[config.mk]
export PLATFORM = ihp-sg13g2
export DESIGN_NAME = sort_loader
export DESIGN_NICKNAME = d
export VERILOG_FILES = /design/src/rtl/sort_loader.sv
export SDC_FILE = /design/constraint.sdc
export NUM_CORES = 1
export LEC_CHECK = 0
export BUFFER_PORTS_ARGS = -buffer_cell sg13g2_buf_2
export CORE_UTILIZATION = 49
export CTS_CLUSTER_DIAMETER = 120
export DETAILED_ROUTE_END_ITERATION = 12
export PLACE_DENSITY_LB_ADDON = 0.25
export SYNTH_ARGS = -nofsm -noshare
export SYNTH_HDL_FRONTEND = slang
export SYNTH_SLANG_ARGS = --single-unit
[constraint.sdc]
create_clock -name clk -period 1.25 [get_ports clk]
set_clock_uncertainty 0.1 [all_clocks]
set_input_delay 0.0625 -clock clk [delete_from_list [all_inputs] [get_ports clk]]
set_output_delay 0.0625 -clock clk [all_outputs]
set_load 0.005 [all_outputs]
[src/rtl/sort_loader.sv]
// Frame loader for an 8-input parallel sorter.
// Collects up to eight samples from a valid/ready stream into slots d0..d7. It pads unused
// slots on a short frame, pulses sort_en for one cycle, then freezes the slots for HOLD cycles
// before it accepts the next frame.
module sort_loader #(
   parameter int unsigned   DW   = 16,
   parameter int unsigned   HOLD = 4,
   parameter logic [DW-1:0] PAD  = {DW{1'b1}}
) (
   input  logic          clk,
   input  logic          rst_n,
   input  logic          s_valid,
   output logic          s_ready,
   input  logic [DW-1:0] s_data,
   input  logic          s_last,
   output logic          sort_en,
   output logic [DW-1:0] d0,
   output logic [DW-1:0] d1,
   output logic [DW-1:0] d2,
   output logic [DW-1:0] d3,
   output logic [DW-1:0] d4,
   output logic [DW-1:0] d5,
   output logic [DW-1:0] d6,
   output logic [DW-1:0] d7,
   output logic [3:0]    frame_len,
   output logic          busy,
   output logic [15:0]   frame_cnt
);

   // Width of the hold down-counter; must represent the value HOLD itself.
   localparam int unsigned CW = $clog2(HOLD + 1);

   typedef enum logic [1:0] {
      StFill,
      StLaunch,
      StHold
   } state_e;

   state_e          state_q, state_d;
   logic [2:0]      idx_q, idx_d;
   logic [CW-1:0]   hold_q, hold_d;
   logic [15:0]     cnt_q, cnt_d;
   logic            ready_q;
   logic [DW-1:0]   slot_q [8];
   logic [3:0]      len_q;
   logic            accept;
   logic            close;

   // ready_q keeps s_ready low during reset and until the first edge after release.
   assign s_ready = ready_q && (state_q == StFill);
   assign accept  = s_valid && s_ready;
   // An eighth sample closes the frame whether or not s_last is set.
   assign close   = accept && (s_last || (idx_q == 3'd7));

   // Control state register with asynchronous reset.
   always_ff @(posedge clk or negedge rst_n) begin
      if (!rst_n) begin
         state_q <= StFill;
         idx_q   <= 3'd0;
         hold_q  <= '0;
         cnt_q   <= 16'd0;
         ready_q <= 1'b0;
      end else begin
         state_q <= state_d;
         idx_q   <= idx_d;
         hold_q  <= hold_d;
         cnt_q   <= cnt_d;
         ready_q <= 1'b1;
      end
   end

   // Next-state, write index, hold counter, frame counter and the launch pulse.
   always_comb begin
      state_d = state_q;
      idx_d   = idx_q;
      hold_d  = hold_q;
      cnt_d   = cnt_q;
      sort_en = 1'b0;
      case (state_q)
         StFill: begin
            if (accept) begin
               idx_d = close ? 3'd0 : idx_q + 3'd1;
               if (close) begin
                  state_d = StLaunch;
               end
            end
         end
         StLaunch: begin
            sort_en = 1'b1;
            cnt_d   = cnt_q + 16'd1;
            hold_d  = CW'(HOLD);
            state_d = StHold;
         end
         StHold: begin
            hold_d = hold_q - CW'(1);
            if (hold_q == CW'(1)) begin
               state_d = StFill;
            end
         end
         default: begin
            state_d = StFill;
         end
      endcase
   end

   // Slot and frame-length storage; written only on an accepted sample or a close.
   always_ff @(posedge clk or negedge rst_n) begin
      if (!rst_n) begin
         for (int i = 0; i < 8; i++) begin
            slot_q[i] <= '0;
         end
         len_q <= 4'd0;
      end else if (accept) begin
         slot_q[idx_q] <= s_data;
         if (close) begin
            // Slots above the closing index would otherwise carry the previous frame.
            for (int i = 0; i < 8; i++) begin
               if (3'(i) > idx_q) begin
                  slot_q[i] <= PAD;
               end
            end
            len_q <= {1'b0, idx_q} + 4'd1;
         end
      end
   end

   assign d0        = slot_q[0];
   assign d1        = slot_q[1];
   assign d2        = slot_q[2];
   assign d3        = slot_q[3];
   assign d4        = slot_q[4];
   assign d5        = slot_q[5];
   assign d6        = slot_q[6];
   assign d7        = slot_q[7];
   assign frame_len = len_q;
   assign busy      = (state_q != StFill);
   assign frame_cnt = cnt_q;

endmodule

==> parameters.txt, run 1 <==
Parameter                              Value

STA
  Number of max-slew violations in the final report    0
  Final setup margin    -0.0264 ns
  Final Hold Fails    0
  Slew at the pin closest to its max-slew limit    roughly 0.23 ns
  Unrepaired setup endpoints after global routing    yes
  Min cycle time layout    ~1.3 ns
  Highest achievable clock rate    ~780 MHz
  Max-fanout violation count    1
  Aggregate negative setup slack    -0.194 ns
  Final count of negative-setup-slack endpoints    13
  Worst slew margin    roughly nine tenths
  Share of the cycle needed by the critical path after routing    102%

Placed design
  Number of input and output port buffers inserted    170
  HPWL after DPL    approximately 21000 um
  Final GP Congestion    about 0.56
  Setup slack at placement    -0.0487 ns
  Number of cells in the design after placement    approximately 870

Cells and area
  Final Net Count    just under 1000
  Signed area change from the synthesized netlist to the final layout    32.7%
  Sequential cell area    7700 um2
  Multi-input gate area in the final layout    a little under 4000 um2
  Number of antenna diodes    0
  Ratio of cells with drive above 1 in the final layout    between 30% and 40%
  Filler Cell Count    between 1000 and 1500
  Final standard cell count with taps included and fillers excluded    roughly 950

Routing
  Routed wire length per instance    between 20 and 30 um
  Avg Vias per Cell    5.84
  Count of routing violations after the opening detailed-route iteration    290
  DRC violations left    0
  Via count    between 5000 and 6000
  Final wirelength    roughly 28000 um
  First-pass iteration count of the detailed router    4
  ANT nets after route    0

Synth
  Synthesized net count    ~680
  Register area share after synthesis    61.2%
  Warning count from the yosys run    1
  Area share of the largest cell type after synthesis    about three fifths
  Commonest register cell after synthesis    sg13g2_dfrbpq_1
  Combined area of all synthesized cells    roughly 13000 um2
  Syn Area/Cell    roughly 19 um2
  Syn Inst Count    between 600 and 700
  Distinct cell type count of the synthesized netlist    32
  Cell type with the highest aggregate area in the netlist    sg13g2_dfrbpq_1
  Area contributors post-synth    sg13g2_dfrbpq_1, sg13g2_nand2_1, sg13g2_mux2_1
  Synthesis-stage register bit count    157

Clocking
  Clock latency reported for the late side of the worst-skew pair    ~0.37 ns
  Cell at the root of the clock tree    sg13g2_buf_8
  Clock transition time at the flip-flop clock pins of the worst setup and hold paths    approximately 0.030 ns
  TritonCTS clock tree    built
  Inserted Clock Buffers    49
  H-tree levels    5
  Clk sinks    157
  CTS Buffer Depth    3

Floorplan
  Number of top-level design ports    approximately 170
  Vertical die dimension    slightly below 200 um
  Number of placement rows    a little over 40
  Tap cell count    0
  Core region area    approximately 25000 um2
  Die footprint    between 30000 and 40000 um2
  Initial standard-cell utilization of the core    around half
  Die extent in x    approximately 200 um

Critical path
  Buf+Inv Stages, Crit Path    3
  Cells along the critical path    nor2_2 -> buf_1 -> and4_2 -> buf_8 -> buf_16 -> mux2_1 -> or2_1
  Crit-path max FO    8
  Data arrival, critical path    roughly 1.4 ns
  Highest cell delay on the worst timing path    ~0.23 ns
  Nature of the critical path endpoint    flop
  Startpoint Class    flop
  Dominant delay contributor by cell family on the critical path    simple AND/OR/NAND/NOR gates
  Critical path data required time    between 1 and 1.5 ns
  CP max-delay cell    sg13g2_and4_2
  Critical path class    reg2reg

Status
  Failing checks    fanout limit, setup timing
  Run status    finished with violations

Global route
  Number of global-route vias before repair    5952
  Grt total ovfl    0
  Global-route wire length before repair    about 43000 um
  Largest net degree at the start of global routing    17
  Initial antenna violation count    0
  Total global-route track usage    9.71%

Worst hold path
  Class of the worst hold path    reg2reg

Pwr
  Power density over the cells    about 1100 nW/um2
  Total leakage power    roughly 0.66 uW
  Worst supply voltage drop on vdd    15600 uV

Flow run
  Number of maximum-capacitance violations    0
area by class of cell:
cell class / instances / share of cell area (%)
Sequential cell: 157 / 46.2
Timing Repair Buffer: 304 / 19.4
Inverter: 55 / 1.88
Clock buffer: 49 / 9.02
Tie cell: 1 / 0.0435
Multi-Input combinational cell: 384 / 23.4
Clock inverter: 3 / 0.0979
cells in the mapped netlist (5+ instances only):
cell type        count
sg13g2_a21o_1       15
sg13g2_a21oi_1      18
sg13g2_a22oi_1      17
sg13g2_and2_1        5
sg13g2_buf_1        27
sg13g2_buf_2        19
sg13g2_buf_4         5
sg13g2_buf_8         9
sg13g2_dfrbpq_1    157
sg13g2_inv_1        53
sg13g2_mux2_1       36
sg13g2_nand2_1     101
sg13g2_nand2b_1     21
sg13g2_nand3_1      59
sg13g2_nand4_1       8
sg13g2_nor2_1       24
sg13g2_o21ai_1      22
sg13g2_or2_1        21
sg13g2_xnor2_1      14
flip-flops by register name (all words and copies together) (netlist names):
signal	cells
d7	16
frame_len	4
d5	16
d0	16
ready_q	1
d1	16
d2	16
d6	16
frame_cnt	16
state_q	2
idx_q	3
d4	16
d3	16
hold_q	3
cell families after synthesis:
| kind of cell | count (synthesis) | share of synthesized area [%] |
|---|---|---|
| and+or+nand+nor | 258 | 17.5 |
| other | 1 | 0.0578 |
| DFF | 157 | 61.2 |
| AOI/OAI and AO/OA | 72 | 5.87 |
| xor gates and xnor gates | 18 | 2.08 |
| muxes | 36 | 5.20 |
| buffers and inverters | 116 | 8.06 |
worst min-delay path, delay by kind of cell, from the launching register on:
| kind | cells | cell delay (ns) |
|---|---|---|
| DFF | 1 | 0.17 |
| buffers and inverters | 1 | 0.03 |
| AOI/OAI and AO/OA | 1 | 0.05 |
report_power, final:
| part | total (uW) | internal (uW) | switching (uW) |
|---|---|---|---|
| combinational | 3220 | 1820 | 1400 |
| sequential | 9000 | 8420 | 580 |
| clock | 5460 | 3800 | 1670 |
| total | 17700 | 14000 | 3650 |
per-layer routing:
layer | routed length, um | GRT usage, % | part of all wire (%) | up-vias
Metal4 | 769 | 0.266 | 2.8 | 0
Metal1 | - | - | - | 2843
Metal3 | 12400 | 15.3 | 44 | 133
Metal2 | 14700 | 24.2 | 53 | 2588
Metal5 | 0 | 0 | 0 | -
metrics by stage:
| step | util, % | hold slack [ns] | total power [uW] | area [um2] |
|---|---|---|---|---|
| floorplan | - | 0.0595 | 10400 | 12600 |
| global placement | 58.3 | 0.175 | 11900 | 14400 |
| detailed placement | 58.3 | 0.178 | 12100 | 14400 |
| CTS | 65.9 | 0.185 | 17600 | 16300 |
| global route | 67.3 | 0.195 | 18400 | 16700 |
| finish | 67.3 | 0.186 | 17700 | 16700 |
timing repair:
action	CTS	global route
setup buffers	3	14
pin swaps	3	15
hold buffers	19	0
setup endpoints to repair	67	119
cloned	0	0
resized for setup	6	34
hold endpoints to repair	134	0
cell usage in the layout, fill, tap and decap left out, types with 2 or more instances in the layout:
cell and n:
sg13g2_buf_2 197, sg13g2_dfrbpq_1 153, sg13g2_nand2_1 99, sg13g2_nand3_1 59, sg13g2_inv_1 56, sg13g2_buf_1 53, sg13g2_buf_8 50, sg13g2_mux2_1 36
sg13g2_nor2_1 24, sg13g2_o21ai_1 22, sg13g2_nand2b_1 21, sg13g2_or2_1 20, sg13g2_buf_16 19, sg13g2_dlygate4sd3_1 19, sg13g2_a21oi_1 18, sg13g2_a22oi_1 17
sg13g2_a21o_1 15, sg13g2_buf_4 15, sg13g2_xnor2_1 14, sg13g2_nand4_1 8, sg13g2_nor4_2 5, sg13g2_and2_1 4, sg13g2_xor2_1 4, sg13g2_dfrbpq_2 4
sg13g2_nand2_2 3, sg13g2_nor2b_1 3, sg13g2_nor2_2 2, sg13g2_nor3_1 2, sg13g2_and4_2 2, sg13g2_and4_1 2
worst paths after layout:
path / from / end / slack (ns) / cells past startpoint
min in group asynchronous: rst_n / d1[10]$_DFFE_PN0P_ / 0.34 / 3
worst min register to register: d6[9]$_DFFE_PN0P_ / d6[9]$_DFFE_PN0P_ / 0.19 / 2
worst max register to register: state_q[0]$_DFFE_PN0P_ / d3[8]$_DFFE_PN0P_ / -0.03 / 7
worst max-delay path: state_q[0]$_DFFE_PN0P_ / d3[8]$_DFFE_PN0P_ / -0.03 / 7
max in group asynchronous: rst_n / d5[4]$_DFFE_PN0P_ / 0.32 / 5
worst min-delay path: d6[9]$_DFFE_PN0P_ / d6[9]$_DFFE_PN0P_ / 0.19 / 2
Note: power is estimated with default switching activity, not from simulation.
==> inputs of run 2 (changes only) <==
--- a/config.mk
+++ b/config.mk
@@ -9,7 +9,9 @@
 export CORE_UTILIZATION = 49
 export CTS_CLUSTER_DIAMETER = 120
 export DETAILED_ROUTE_END_ITERATION = 12
+export GPL_TIMING_DRIVEN = 0
 export PLACE_DENSITY_LB_ADDON = 0.25
+export SKIP_LAST_GASP = 1
 export SYNTH_ARGS = -nofsm -noshare
 export SYNTH_HDL_FRONTEND = slang
 export SYNTH_SLANG_ARGS = --single-unit
==> parameters.txt, run 2 (same netlist as run 1, synthesis figures left out) <==
Parameter                              Value

STA
  Final setup margin    -0.124 ns (-0.0976 ns)
  Worst slew margin    89.1% (-1.5 points)
  Min cycle time layout    1.37 ns (+0.0976 ns)
  Highest achievable clock rate    728 MHz (-7.1%)
  Fin Hold WS    0.120 ns (-0.0659 ns)
  Aggregate negative setup slack    -6.70 ns (-6.51 ns)
  Final count of negative-setup-slack endpoints    128 (+115)
  Max-fanout violation count    1 (unchanged)
  Final Hold Fails    0 (unchanged)
  Number of max-slew violations in the final report    0 (unchanged)
  Unrepaired setup endpoints after global routing    yes
  Share of the cycle needed by the critical path after routing    110% (+7.8 points)
  Slew at the pin closest to its max-slew limit    0.272 ns (+0.0375 ns)

Pwr
  Worst supply voltage drop on vdd    10300 uV (-34%)
  Power density over the cells    1020 nW/um2 (-4.3%)
  Total leakage power    0.608 uW (-7.9%)
  Overall power    18300 uW (+3.5%)

Global route
  Global-route wire length before repair    47100 um (+9.6%)
  Initial antenna violation count    0 (unchanged)
  Total global-route track usage    10.8% (+1.1 points)
  Largest net degree at the start of global routing    17 (unchanged)
  Number of global-route vias before repair    6202 (+4.2%)
  Grt total ovfl    0 (unchanged)

Critical path
  Dominant delay contributor by cell family on the critical path    buffers and inverters
  Critical path data required time    1.40 ns (about the same)
  Startpoint Class    flop
  Buf+Inv Stages, Crit Path    5 (+2)
  Data arrival, critical path    1.53 ns (+0.10 ns)
  Critical path class    reg2reg
  Nature of the critical path endpoint    flop
  CP max-delay cell    sg13g2_dfrbpq_2
  Cells along the critical path    nor2_2 -> buf_8 -> buf_2 -> buf_1 -> nand2_2 -> or2_1 -> buf_2 -> buf_8 -> mux2_1
  Highest cell delay on the worst timing path    0.19 ns (-0.04 ns)
  Crit-path max FO    8 (unchanged)

Routing
  Avg Vias per Cell    5.92 (+1.4%)
  Routed wire length per instance    31.9 um (+9.1%)
  ANT nets after route    0 (unchanged)
  DRC violations left    0 (unchanged)
  Count of routing violations after the opening detailed-route iteration    300 (+3.4%)
  Final wirelength    31900 um (+15%)
  First-pass iteration count of the detailed router    4 (unchanged)
  Via count    5926 (+6.5%)

Cells and area
  Number of antenna diodes    0 (unchanged)
  Most frequent cells in the layout    sg13g2_buf_2, sg13g2_dfrbpq_1, sg13g2_buf_1, sg13g2_nand2_1, sg13g2_buf_8
  Signed area change from the synthesized netlist to the final layout    43.5%
  Non-Filler Cell Area, Final    18000 um2 (+8.2%)
  Final Net Count    1020 (+4.9%)
  Most common library cell in the layout ignoring fill and taps    sg13g2_buf_2
  Ratio of cells with drive above 1 in the final layout    36.2% (+4.5 points)

Clocking
  TritonCTS clock tree    built
  CTS Buffer Depth    3 (unchanged)
  Cell at the root of the clock tree    sg13g2_buf_8
  Clock transition time at the flip-flop clock pins of the worst setup and hold paths    0.03 ns (about the same)
  Clk sinks    157 (unchanged)
  H-tree levels    5 (unchanged)
  Clock latency reported for the late side of the worst-skew pair    0.37 ns (about the same)
  Inserted Clock Buffers    49 (unchanged)

Floorplan
  Tap cell count    0 (unchanged)
  Vertical die dimension    195 um (unchanged)
  Number of top-level design ports    171 (unchanged)
  Initial standard-cell utilization of the core    50.7% (unchanged)
  Die footprint    38100 um2 (unchanged)
  Core region area    24800 um2 (unchanged)
  Die extent in x    195 um (unchanged)
  Number of placement rows    41 (unchanged)

Placed design
  HPWL after DPL    22400 um (+6.2%)
  Post-placement cell area    14400 um2 (-0.41%)
  Number of input and output port buffers inserted    153 (-10%)
  Final GP Congestion    0.566 (+0.12%)
  Setup slack at placement    -0.868 ns (-0.820 ns)

Status
  Run status    finished with violations
  Failing checks    fanout limit, setup timing

Worst hold path
  Class of the worst hold path    in2reg

Flow run
  Number of maximum-capacitance violations    0 (unchanged)
-- run 2: worst min-delay path: stages --
cell and delay [ns]:
sg13g2_buf_1 0.09, sg13g2_nand4_1 0.07, sg13g2_buf_4 0.12, sg13g2_buf_8 0.08, sg13g2_o21ai_1 0.04, sg13g2_a21o_1 0.08
-- run 2: cell type report --
cell class	instances	area, um2
clock buffer	49	1500
buffer	51	795
clock inverter	3	16.3
timing repair buffer	301	3620
fill	1007	6740
multi-input combinational	384	4080
tie	1	7.26
sequential	157	7700
inverter	55	319
-- run 2: repair_timing --
item | in CTS | in global routing
hold endpoints to repair | 108 | 0
gates resized for setup | 160 | 65
setup buffers | 58 | 20
hold buffers | 20 | 0
pin swaps | 41 | 41
gates cloned | 0 | 0
endpoints found under the setup margin | 151 | 145
-- run 2: path summary, 6_finish.rpt --
| check | cells past startpoint | slack [ns] | from | end |
|---|---|---|---|---|
| min in group asynchronous | 3 | 0.35 | rst_n | d6[15]$_DFFE_PN0P_ |
| worst min register to register | 1 | 0.18 | frame_cnt[15]$_DFFE_PN0P_ | frame_cnt[15]$_DFFE_PN0P_ |
| worst min-delay path | 6 | 0.12 | s_last | d4[9]$_DFFE_PN0P_ |
| max in group asynchronous | 5 | 0.12 | rst_n | d6[2]$_DFFE_PN0P_ |
| worst max-delay path | 9 | -0.12 | state_q[0]$_DFFE_PN0P_ | frame_len[2]$_DFFE_PN0P_ |
| worst max register to register | 9 | -0.12 | state_q[0]$_DFFE_PN0P_ | frame_len[2]$_DFFE_PN0P_ |
-- run 2: routing by layer --
metal   wire, um  global-route usage [%]  vias up  share of wire, %
Metal1         -                       -     2954                 -
Metal2     17100                    27.2     2814                54
Metal3     14000                    17.2      158                44
Metal4       812                       0        0               2.5
Metal5         0                       0        -                 0
-- run 2: power by group --
group	switching [uW]	internal, uW
logic	1640	2210
clock network	1700	3800
registers	549	8420
total	3890	14400
-- run 2: through the flow --
stage | cells | utilization [%]
global route | 1001 | 72.8
detailed placement | 866 | 58.0
finish | 1001 | 72.8
global placement | 811 | 56.4
floorplan | 658 | -
CTS | 985 | 70.6
==> inputs of run 3 (changes only) <==
--- a/config.mk
+++ b/config.mk
@@ -11,7 +11,9 @@
 export DETAILED_ROUTE_END_ITERATION = 12
 export GPL_TIMING_DRIVEN = 0
 export PLACE_DENSITY_LB_ADDON = 0.25
+export SETUP_SLACK_MARGIN = 0.02
 export SKIP_LAST_GASP = 1
+export SLEW_MARGIN = 0
 export SYNTH_ARGS = -nofsm -noshare
 export SYNTH_HDL_FRONTEND = slang
 export SYNTH_SLANG_ARGS = --single-unit
==> parameters.txt, run 3 (same netlist as run 1, synthesis figures left out) <==
Parameter                              Value

Status
  Run status    finished with violations
  Failing checks    fanout limit, setup timing

Global route
  Global-route wire length before repair    49300 um (+4.6%)
  Total global-route track usage    11.6% (+0.77 points)
  Largest net degree at the start of global routing    17 (unchanged)
  Initial antenna violation count    0 (unchanged)
  Grt total ovfl    0 (unchanged)
  Number of global-route vias before repair    6202 (unchanged)

Clocking
  Clock transition time at the flip-flop clock pins of the worst setup and hold paths    0.03 ns (about the same)
  Inserted Clock Buffers    49 (unchanged)
  CTS Buffer Depth    3 (unchanged)
  Clk sinks    157 (unchanged)
  TritonCTS clock tree    built
  Clock latency reported for the late side of the worst-skew pair    0.37 ns (about the same)
  H-tree levels    5 (unchanged)
  Cell at the root of the clock tree    sg13g2_buf_8

STA
  Final count of negative-setup-slack endpoints    132 (+3.1%)
  Min cycle time layout    1.40 ns (+0.0211 ns)
  Fin Hold WS    0.0402 ns (-0.0796 ns)
  Final Hold Fails    0 (unchanged)
  Max-fanout violation count    1 (unchanged)
  Share of the cycle needed by the critical path after routing    112% (+1.7 points)
  Final setup margin    -0.145 ns (-0.0211 ns)
  Worst slew margin    87.0% (-2.1 points)
  Highest achievable clock rate    717 MHz (-1.5%)
  Unrepaired setup endpoints after global routing    yes
  Slew at the pin closest to its max-slew limit    0.326 ns (+0.0536 ns)
  Number of max-slew violations in the final report    0 (unchanged)

Critical path
  Setup crit start    idx_q[0]$_DFFE_PN0P_
  Reg2Reg Launch Point    idx_q[0]$_DFFE_PN0P_
  Crit-path max FO    8 (unchanged)
  Startpoint Class    flop
  Critical path class    reg2reg
  Nature of the critical path endpoint    flop
  Critical path data required time    1.41 ns (about the same)
  Data arrival, critical path    1.56 ns (+0.03 ns)

Floorplan
  Tap cell count    0 (unchanged)
  Vertical die dimension    195 um (unchanged)
  Number of top-level design ports    171 (unchanged)
  Die extent in x    195 um (unchanged)
  Initial standard-cell utilization of the core    50.7% (unchanged)
  Number of placement rows    41 (unchanged)
  Core region area    24800 um2 (unchanged)
  Die footprint    38100 um2 (unchanged)

Worst hold path
  Hold Path Origin    s_valid
  Class of the worst hold path    in2reg

Pwr
  Combinational power share    23.9% (+2.9 points)
  Internal Power    14900 uW (+3.2%)
  Total leakage power    0.582 uW (-4.3%)
  Sw Pwr    4300 uW (+11%)
  Worst supply voltage drop on vdd    12100 uV (+17%)
  Part of the total power dissipated in sequential elements    47.1% (-1.9 points)
  Power density over the cells    1010 nW/um2 (-0.97%)
  Clock share of power    29.0% (-1.0 points)
  Net switching share of the total power    22.4% (+1.2 points)

Placed design
  Setup slack at placement    -0.796 ns (+0.0726 ns)
  Number of input and output port buffers inserted    153 (unchanged)
  Final GP Congestion    0.571 (+0.87%)
  HPWL after DPL    22800 um (+1.7%)

Cells and area
  Signed area change from the synthesized netlist to the final layout    51.9%
  Most frequent cells in the layout    sg13g2_buf_2, sg13g2_dfrbpq_1, sg13g2_buf_1, sg13g2_buf_8, sg13g2_nand2_1
  Number of antenna diodes    0 (unchanged)
  Most common library cell in the layout ignoring fill and taps    sg13g2_buf_2
  Sequential cell area    7700 um2 (about the same)
  Multi-input gate area in the final layout    4080 um2 (unchanged)
  Final Net Count    1057 (+3.6%)
  Filler Cell Count    898 (-11%)
  Ratio of cells with drive above 1 in the final layout    37.0% (+0.79 points)

Routing
  Via count    6484 (+9.4%)
  Avg Vias per Cell    6.24 (+5.4%)
  DRC violations left    0 (unchanged)
  First-pass iteration count of the detailed router    4 (unchanged)
  ANT nets after route    0 (unchanged)
  Final wirelength    36500 um (+14%)
  Count of routing violations after the opening detailed-route iteration    574 (+91%)
  Routed wire length per instance    35.1 um (+10%)

Flow run
  Number of maximum-capacitance violations    0 (unchanged)
## run 3: cell count changes in the layout (fill, tap and decap cells not counted), moves of 3 or more
cell	before	now
sg13g2_buf_4	12	6
sg13g2_buf_8	78	88
sg13g2_dfrbpq_1	154	151
sg13g2_buf_1	84	103
sg13g2_dfrbpq_2	3	6
sg13g2_buf_16	30	47
## run 3: what timing repair did
action / CTS / global route
pin swaps: 33 / 73
resized for setup: 166 / 120
setup buffers: 65 / 51
hold buffers: 18 / 1
endpoints found under the setup margin: 151 / 153
hold endpoints to repair: 101 / 1
## run 3: worst paths after layout
check,endpoint,slack [ns],cells after the start
max in group asynchronous,d2[0]$_DFFE_PN0P_,0.43,4
min,idx_q[1]$_DFFE_PN0P_,0.04,5
max reg2reg,d0[5]$_DFFE_PN0P_,-0.15,9
min in group asynchronous,d3[14]$_DFFE_PN0P_,0.15,3
min reg2reg,frame_cnt[15]$_DFFE_PN0P_,0.18,1
max,d0[5]$_DFFE_PN0P_,-0.15,9
## run 3: area by class of cell
cell class,instances,area share (%)
Inverter,55,1.76
Sequential cell,157,40.3
Buffer,52,5.34
Multi-Input combinational cell,384,21.4
Clock buffer,50,7.92
Tie cell,1,0.0380
Timing Repair Buffer,337,23.1
Clock inverter,3,0.0855
## run 3: metrics by stage
stage                     instances  total power (uW)  area, um2  utilization (%)  setup TNS [ns]
after floorplan                 658             10400      12600                -               0
after global placement          811             12000      14000             56.4         -153.33
after detailed placement        868             12200      14400             58.1          -76.65
after CTS                       997             18400      17800             72.1           -6.64
after global routing           1039             19900      19100             77.1          -11.91
final                          1039             19200      19100             77.1           -8.42
## run 3: routing by layer
layer	vias to the layer above	part of all wire, %	GRT usage [%]	wire [um]
Metal1	3029	-	-	-
Metal3	301	40	16.9	14700
Metal4	2	5.9	0.266	2160
Metal2	3152	54	30.7	19600
Metal5	-	0.033	0	12
## run 3: power by group through the flow
stage	Sequential, uW	Combinational, uW	Clock [uW]
finish	9040	4590	5560
global route	9150	4900	5800
CTS	8990	3860	5530
detailed placement	9010	3160	0
global placement	8980	2980	0
floorplan	8890	1520	0
## run 3: worst max-delay path, stage by stage, from the launching register on
cell and delay (ns):
sg13g2_dfrbpq_2 0.19, sg13g2_buf_8 0.08, sg13g2_buf_16 0.07, sg13g2_or2_1 0.14
sg13g2_nor4_2 0.16, sg13g2_buf_4 0.15, sg13g2_buf_16 0.08, sg13g2_buf_16 0.07
sg13g2_buf_16 0.07, sg13g2_mux2_1 0.17
